**config.mk**
```make
export PLATFORM = asap7
export DESIGN_NAME = reg16_bus_ctrl
export DESIGN_NICKNAME = d
export VERILOG_FILES = /design/src/rtl/reg16_bus_ctrl.sv
export SDC_FILE = /design/constraint.sdc
export NUM_CORES = 1
export LEC_CHECK = 0
export ABC_AREA = 0
export BUFFER_PORTS_ARGS = -buffer_cell BUFx2_ASAP7_75t_R
export CORE_AREA = 1 1 8.6 8.8
export CORNER = BC
export DETAILED_ROUTE_END_ITERATION = 16
export DIE_AREA = 0 0 9.6 9.8
export PLACE_DENSITY = 0.85
export REMOVE_ABC_BUFFERS = 1
export SLEW_MARGIN = 20
export SYNTH_ARGS = -nofsm -noshare
export SYNTH_HDL_FRONTEND = slang
export SYNTH_SLANG_ARGS = --single-unit
```
**constraint.sdc**
```tcl
# times in ps, capacitances in fF
create_clock -name CLK -period 535 [get_ports CLK]
set_clock_uncertainty 20 [all_clocks]
set_input_delay 26.75 -clock CLK [delete_from_list [all_inputs] [get_ports CLK]]
set_output_delay 26.75 -clock CLK [all_outputs]
set_load 5 [all_outputs]
```
**src/rtl/reg16_bus_ctrl.sv**
```systemverilog
// Bus sequencer driving a downstream dual 8-bit register: byte-enabled latch writes and timed output-enable reads.
// Define REG16_BUS_CTRL_TURNAROUND_EN to add a one-cycle TURN state between a read and the next transaction.
module reg16_bus_ctrl #(
    parameter int OE_CYCLES  = 2,
    parameter int BUSY_LIMIT = 255
) (
    input  logic        CLK,
    input  logic        N_RST,
    input  logic        WR_VALID,
    output logic        WR_READY,
    input  logic [15:0] WR_DATA,
    input  logic [1:0]  WR_BE,
    input  logic [1:0]  RD_REQ,
    output logic        RD_ACK,
    output logic        RD_ERR,
    output logic [7:0]  D1,
    output logic [7:0]  D2,
    output logic        LCLK1,
    output logic        LCLK2,
    output logic        N_OE1,
    output logic        N_OE2
);

    localparam int            PW       = $clog2(BUSY_LIMIT + 2);
    localparam logic [PW-1:0] PEND_MAX = PW'(BUSY_LIMIT + 1);
    localparam logic [PW-1:0] PEND_ONE = PW'(1);
    localparam logic [3:0]    OE_LAST  = 4'(OE_CYCLES - 1);

`ifdef REG16_BUS_CTRL_TURNAROUND_EN
    typedef enum logic [2:0] {IDLE, SETUP, STROBE, HOLD, READ, TURN} state_t;
`else
    typedef enum logic [2:0] {IDLE, SETUP, STROBE, HOLD, READ} state_t;
`endif

    state_t        state;
    state_t        state_nxt;
    logic [1:0]    be_q;
    logic [1:0]    rd_sel;
    logic [3:0]    oe_cnt;
    logic [PW-1:0] pend_cnt;
    logic          wr_take;
    logic          rd_start;
    logic          rd_pending;

    // A write arriving in IDLE always wins over a waiting read.
    assign wr_take    = (state == IDLE) && WR_VALID && (WR_BE != 2'b00);
    assign rd_start   = (state == IDLE) && !WR_VALID && (RD_REQ != 2'b00);
    assign rd_pending = (RD_REQ != 2'b00) && (state != READ);

    always_ff @(posedge CLK or negedge N_RST) begin
        if (!N_RST) begin
            state <= IDLE;
        end else begin
            state <= state_nxt;
        end
    end

    always_comb begin
        state_nxt = state;
        WR_READY  = 1'b0;
        LCLK1     = 1'b0;
        LCLK2     = 1'b0;
        N_OE1     = 1'b1;
        N_OE2     = 1'b1;
        RD_ACK    = 1'b0;
        case (state)
            IDLE: begin
                WR_READY = N_RST;
                if (WR_VALID) begin
                    if (WR_BE != 2'b00) begin
                        state_nxt = SETUP;
                    end
                end else if (RD_REQ != 2'b00) begin
                    state_nxt = READ;
                end
            end
            SETUP:  state_nxt = STROBE;
            STROBE: begin
                LCLK1     = be_q[0];
                LCLK2     = be_q[1];
                state_nxt = HOLD;
            end
            HOLD:   state_nxt = IDLE;
            READ: begin
                N_OE1  = ~rd_sel[0];
                N_OE2  = ~rd_sel[1];
                RD_ACK = (oe_cnt == 4'd0);
                if (oe_cnt == 4'd0) begin
`ifdef REG16_BUS_CTRL_TURNAROUND_EN
                    state_nxt = TURN;
`else
                    state_nxt = IDLE;
`endif
                end
            end
`ifdef REG16_BUS_CTRL_TURNAROUND_EN
            TURN:   state_nxt = IDLE;
`endif
            default: state_nxt = IDLE;
        endcase
    end

    // Only enabled bytes are updated, so D1/D2 keep the last value written to each register.
    always_ff @(posedge CLK or negedge N_RST) begin
        if (!N_RST) begin
            be_q <= 2'b00;
            D1   <= 8'h00;
            D2   <= 8'h00;
        end else if (wr_take) begin
            be_q <= WR_BE;
            if (WR_BE[0]) begin
                D1 <= WR_DATA[7:0];
            end
            if (WR_BE[1]) begin
                D2 <= WR_DATA[15:8];
            end
        end
    end

    always_ff @(posedge CLK or negedge N_RST) begin
        if (!N_RST) begin
            rd_sel <= 2'b00;
            oe_cnt <= 4'd0;
        end else if (rd_start) begin
            rd_sel <= RD_REQ;
            oe_cnt <= OE_LAST;
        end else if ((state == READ) && (oe_cnt != 4'd0)) begin
            oe_cnt <= oe_cnt - 4'd1;
        end
    end

    // Starvation watchdog: RD_ERR latches once a request has waited BUSY_LIMIT+1 cycles.
    always_ff @(posedge CLK or negedge N_RST) begin
        if (!N_RST) begin
            pend_cnt <= '0;
            RD_ERR   <= 1'b0;
        end else if (rd_start) begin
            pend_cnt <= '0;
        end else if (rd_pending && (pend_cnt != PEND_MAX)) begin
            pend_cnt <= pend_cnt + PEND_ONE;
            if (pend_cnt + PEND_ONE == PEND_MAX) begin
                RD_ERR <= 1'b1;
            end
        end
    end

endmodule
```
==> results.toml, run 1 <==
[run_status]
outcome = "completed"

[cts]
cts_tree = "built"
clkTransAtPathRegs_ps = 24
cts-buffers-inserted = 5
root_buffer = "BUFx2"
htree_levels = 2
cts_buffer_depth = 2
cts_setup_buffers = 0
clk_latency_ps = 38
cts.sinks = 37

[power_and_ir_drop]
leakagePower_uw = 0.01693
p_per_area_nw_per_um2 = 13770
vdd_drop_max_v = 0.003185

[sta]
worst_pin_slew_ps = 129.4
whs_ps = 0.05726
fmax_mhz = 3937
final-hold-violation-count = 0
setup_tns_ps = 0
rsz0062_at_grt = "no"
finalCritPeriodShare_pct = 47.48
setup_violations = 0
slew_violations = 0
relSlewSlack_pct = 59.57
min_period_ps = 254.0

[synth]
syn_inst = 192
synthDistinctLibCells = 31
synth_seq_area_share_pct = 50.18
postSynthAreaPerCell_um2 = 0.1456
synthesis.area_um2 = 27.95
synth_comb_area_leader = "simple AND/OR/NAND/NOR gates"
synth_xor_area_share_pct = 1.721
ys_ff_latch = 37
synth_fa_ha_area_share_pct = 0
yosys.area_share.simple_pct = 23.32
synth_compound_area_share_pct = 17.21
yosys_warnings = 1

[worst_setup_path]
r2r_end = "D1[0]$_DFFE_PN0P_"
end_kind = "output pin"
reg2regPathDepth = 4
cp_data_arrival_time_ps = 207
setup.worst_path.start_class = "flop"
cp_max_fo = 11
reg2reg_from = "state[2]$_DFFE_PN0P_"
reg2reg_slack_ps = 307
criticalPathCategory = "reg -> out"
worstPathRequired_ps = 488

[detailed_routing]
dr_wl_m4_um = 66
dr_wl_m3_um = 259
drtIter0Drc = 62
routed_via_density = 5.903
routed_wirelength_um = 535
post_drt_wl_per_cell_um = 1.490
wl_m2_um = 195
first_pass_iters = 3
via_count = 2119
drc_errors = 0
highest_layer = "M5"
ant_nets = 0

[place]
place.gp.congestion = 0.5090
place_hpwl_um = 347.4
placed_cells = 319
port_buffers = 45

[floorplan]
dieWidth_um = 9.600
initial_core_util_pct = 48.90
boundaryPins = 46
num_rows = 28
dieArea_um2 = 94.08
core_area_um2 = 57.15
die-height_um = 9.800

[grt]
grt_usage_pct = 7.149
grt_pass1_wl_um = 875
grt_max_degree = 39
grt_remaining_overflow = 0
grt_pass1_vias = 1976

[final_layout]
final_cell_mix = "BUFx2, DFFASRHQNx1, TIEHIx1"
synthToLayoutAreaGrowth_pct = 31.82
final_common_cell = "BUFx2"
drive_gt1_share_pct = 39.27
stdcell_count = 359
antenna_cells = 0
final_core_util_pct = 64.46
nets = 325

[worst_hold_path]
hold_class = "in -> async"

[flow_run]
maxCapViolations = 0
critical path: stages (launching register included):
cell	delay, ps
DFFASRHQNx1	71
INVx1	19
AND5x1	38
AND3x1	20
BUFx2	20
power breakdown:
group / total (uW) / switching, uW / internal (uW)
clock: 74.3 / 34.1 / 40.2
combinational: 239 / 130 / 109
sequential: 194 / 41.8 / 152
per-layer routing:
layer	GRT usage, %	up-vias
M1	-	819
M3	14.04	135
M2	16.19	1150
M4	3.132	15
M7	0	-
M5	1.740	0
M6	0	0
cell families after synthesis:
kind of cell | Yosys count
buffers and inverters | 38
other | 1
XOR/XNOR | 3
AO/OA/AOI/OAI | 45
flip-flops | 37
AND/OR/NAND/NOR | 68
final cells by class:
| cell class | count | area, um^2 |
|---|---|---|
| clock buffers | 8 | 0.9040 |
| multi-input cells | 116 | 11.81 |
| well taps | 56 | 1.633 |
| tie cells | 37 | 1.618 |
| inverters | 28 | 1.239 |
| flip-flops and latches | 37 | 14.03 |
| fillers | 253 | 20.31 |
| repair buffers | 77 | 5.613 |
synthesized netlist by cell type:
master | n | share of area [%]
AND2x2 | 13 | 4.1
AND3x1 | 10 | 3.1
AND4x1 | 3 | 1.1
AND4x2 | 1 | 0.42
AND5x1 | 2 | 0.83
AO21x1 | 21 | 6.6
AOI211x1 | 1 | 0.63
AOI21x1 | 5 | 2.1
BUFx2 | 3 | 0.78
BUFx3 | 7 | 2.2
DFFASRHQNx1 | 37 | 50
INVx1 | 27 | 4.2
INVx2 | 1 | 0.21
NAND2x1 | 3 | 0.94
NAND3x1 | 2 | 1.1
NOR2x1 | 15 | 4.7
NOR2x2 | 1 | 0.52
NOR3x1 | 1 | 0.57
OA211x2 | 3 | 1.3
OA21x2 | 6 | 2.2
OA31x2 | 2 | 1.6
OAI21x1 | 7 | 2.9
OR2x2 | 2 | 0.63
OR2x4 | 1 | 0.42
OR3x1 | 8 | 2.5
OR4x1 | 4 | 1.5
OR5x1 | 1 | 0.42
OR5x2 | 1 | 0.47
TIEHIx1 | 1 | 0.16
XNOR2x2 | 1 | 0.57
XOR2x2 | 2 | 1.1
repair_timing:
action	in CTS	in global routing
endpoints found under the hold margin	56	0
gates resized for setup	0	0
hold buffers	32	0
worst max-delay path by stage:
stage                   endpoint  slack [ps]                 start  cells past startpoint
2_1_floorplan  D1[0]$_DFFE_PN0P_         327  state[2]$_DFFE_PN0P_                      4
3_3_place_gp   D1[2]$_DFFE_PN0P_         318  state[2]$_DFFE_PN0P_                      4
3_5_place_dp   D1[1]$_DFFE_PN0P_         314  state[2]$_DFFE_PN0P_                      4
4_1_cts                   RD_ACK         281  state[2]$_DFFE_PN0P_                      4
5_1_grt                   RD_ACK         274  state[2]$_DFFE_PN0P_                      4
6_report                  RD_ACK         281  state[2]$_DFFE_PN0P_                      4
stage by stage:
stage,power (uW),instance area (um^2),setup slack (ps)
final,507.2,36.84,281.0
after floorplan,374.5,28.69,326.7
after CTS,505.6,36.84,281.3
after detailed placement,426.0,33.61,313.7
after global routing,522.9,36.84,274.1
after global placement,423.1,33.61,318.0
state kept, by name (all words and copies together) (netlist names):
register / count
pend_cnt: 9
state: 3
rd_sel: 2
oe_cnt: 4
RD_ERR: 1
D2: 8
D1: 8
be_q: 2
Power figures use the tool's default switching activity.
==> inputs of run 2 (changes only) <==
==> constraint.sdc (replaced) <==
# times in ps, capacitances in fF
create_clock -name CLK -period 244 [get_ports CLK]
set_clock_uncertainty 20 [all_clocks]
set_input_delay 12.2 -clock CLK [delete_from_list [all_inputs] [get_ports CLK]]
set_output_delay 12.2 -clock CLK [all_outputs]
set_load 5 [all_outputs]
==> run 2 against run 1 <==
- combinational power rose to 2.6 times the previous value
- clock-buffer cell count fell by 2
- cell count rose by 13%
- power rose by 130%
- clock power rose by 75%
- critical path depth rose by 2
- utilization rose by 5.7 points
- setup slack got worse by 260 ps
- wire length rose by 19%
- sequential share of layout area fell by 3.1 points
- die area did not move
- critical path type is now reg -> reg
- highest routed layer unchanged
==> results.toml, run 2 (synthesized netlist as in run 1, its figures left out) <==
[power_and_ir_drop]
p_per_area_nw_per_um2 = 28820
total_power_uw = 1156
leakagePower_uw = 0.01918
vdd_drop_max_v = 0.005216

[grt]
grt_pass1_vias = 2217
grt_pass1_wl_um = 1053
grt_max_degree = 38
grt_remaining_overflow = 0
grt_usage_pct = 8.668

[detailed_routing]
routed_wirelength_um = 638
first_pass_iters = 3
routed_via_density = 5.852
drtIter0Drc = 62
ant_nets = 0
post_drt_wl_per_cell_um = 1.575
via_count = 2370
drc_errors = 0

[final_layout]
drive_gt1_share_pct = 47.28
nets = 371
reg_top3 = "pend_cnt: 9 flops, D1: 8 flops, D2: 8 flops"
stdcell_count = 405
synthToLayoutAreaGrowth_pct = 43.56
final_common_cell = "BUFx2"
fillCellCount = 255
antenna_cells = 0
top_register = "pend_cnt"
final_cell_mix = "BUFx2, DFFASRHQNx1, TIEHIx1"
largest_register_ffs = 9

[sta]
worst_pin_slew_ps = 122.7
setup_violations = 0
relSlewSlack_pct = 61.67
setup_tns_ps = 0
rsz0062_at_grt = "no"
whs_ps = 2.438
slew_violations = 0
min_period_ps = 223.3
finalCritPeriodShare_pct = 91.51
final-hold-violation-count = 0
fmax_mhz = 4479

[worst_setup_path]
criticalPathCategory = "reg -> reg"
max_stage_delay_ps = 57
crit_path_frequent_cell = "AND3x1"
path_buf_inv = 2
crit_path_end = "D2[5]$_DFFE_PN0P_"
setup.worst_path.start_class = "flop"
path_delay_family = "simple AND/OR/NAND/NOR gates"
reg2reg_slack_ps = 21
reg2regPathDepth = 6
cp.depth = 6
cp_max_fo = 9
r2r_end = "D2[5]$_DFFE_PN0P_"
slowest_stage = "DFFASRHQNx1"
reg2reg_from = "state[2]$_DFFE_PN0P_"
cp_data_arrival_time_ps = 229
end_kind = "flop"
crit_chain = "BUFx6f -> AND3x1 -> AND3x1 -> AND2x2 -> BUFx2 -> AO21x1"
worstPathRequired_ps = 250
setup.worst_path.start = "state[2]$_DFFE_PN0P_"

[place]
place_hpwl_um = 365.6
port_buffers = 45
placed_cells = 322
place.gp.congestion = 0.5143

[cts]
cts-buffers-inserted = 5
root_buffer = "BUFx2"
cts_buffer_depth = 2
clk_latency_ps = 38
cts_tree = "built"
cts.sinks = 37
htree_levels = 2
clkTransAtPathRegs_ps = 25

[floorplan]
die-height_um = 9.800
dieArea_um2 = 94.08
num_rows = 28
initial_core_util_pct = 48.90
dieWidth_um = 9.600
boundaryPins = 46
core_area_um2 = 57.15

[flow_run]
maxCapViolations = 0

[run_status]
outcome = "completed"

[worst_hold_path]
hold_class = "in -> reg"
[run 2: power breakdown]
part | switching, uW | internal [uW] | leakage, uW
registers | 79.5 | 333 | 0.00412
logic | 322 | 292 | 0.0146
clock network | 79.0 | 51.1 | 0.000484
total | 480 | 676 | 0.0192
[run 2: cell type report]
class / count / area, um^2 / share of cell area, %
Timing Repair Buffer: 123 / 9.098 / 22.67
Tap cell: 56 / 1.633 / 4.070
Clock inverter: 2 / 0.1604 / 0.3997
Inverter: 28 / 1.239 / 3.089
Tie cell: 37 / 1.618 / 4.033
Multi-Input combinational cell: 116 / 11.81 / 29.43
Clock buffer: 6 / 0.5395 / 1.344
Sequential cell: 37 / 14.03 / 34.96
[run 2: metrics by stage]
step / cell area [um^2] / utilization (%) / worst slack, ps
after floorplan: 28.69 / - / 35.71
after detailed placement: 33.87 / 59.26 / 31.62
after global placement: 33.87 / 59.26 / 35.40
after CTS: 39.89 / 69.80 / 6.819
final: 40.12 / 70.20 / 20.73
after global routing: 40.12 / 70.20 / 18.43
[run 2: worst register-to-register path, stage delays in order (launching register included)]
cell and delay (ps):
DFFASRHQNx1 57, BUFx6f 20, AND3x1 23, AND3x1 39, AND2x2 26, BUFx2 14
AO21x1 12
[run 2: timing repair]
action	CTS	global route
hold buffers	73	0
gates resized for setup	0	0
endpoints found under the setup margin	0	1
setup buffers	0	2
endpoints found under the hold margin	61	0
[run 2: worst min-delay path by stage]
stage	startpoint	endpoint	slack, ps	cells after the start
5_1_grt	RD_REQ[1]	oe_cnt[3]$_DFFE_PN0P_	2	5
6_report	RD_REQ[1]	oe_cnt[3]$_DFFE_PN0P_	2	5
2_1_floorplan	N_RST	D1[0]$_DFFE_PN0P_	-25	0
3_5_place_dp	WR_DATA[1]	D1[1]$_DFFE_PN0P_	7	2
3_3_place_gp	WR_DATA[1]	D1[1]$_DFFE_PN0P_	7	2
4_1_cts	RD_REQ[1]	oe_cnt[3]$_DFFE_PN0P_	0.3	5
[run 2: routing by layer]
metal	vias up	global-route usage [%]	routed length [um]
M1	911	-	-
M2	1271	19.63	222
M3	172	17.69	318
M4	16	3.087	83
M5	0	1.873	14
M6	0	0	0
M7	-	0	0
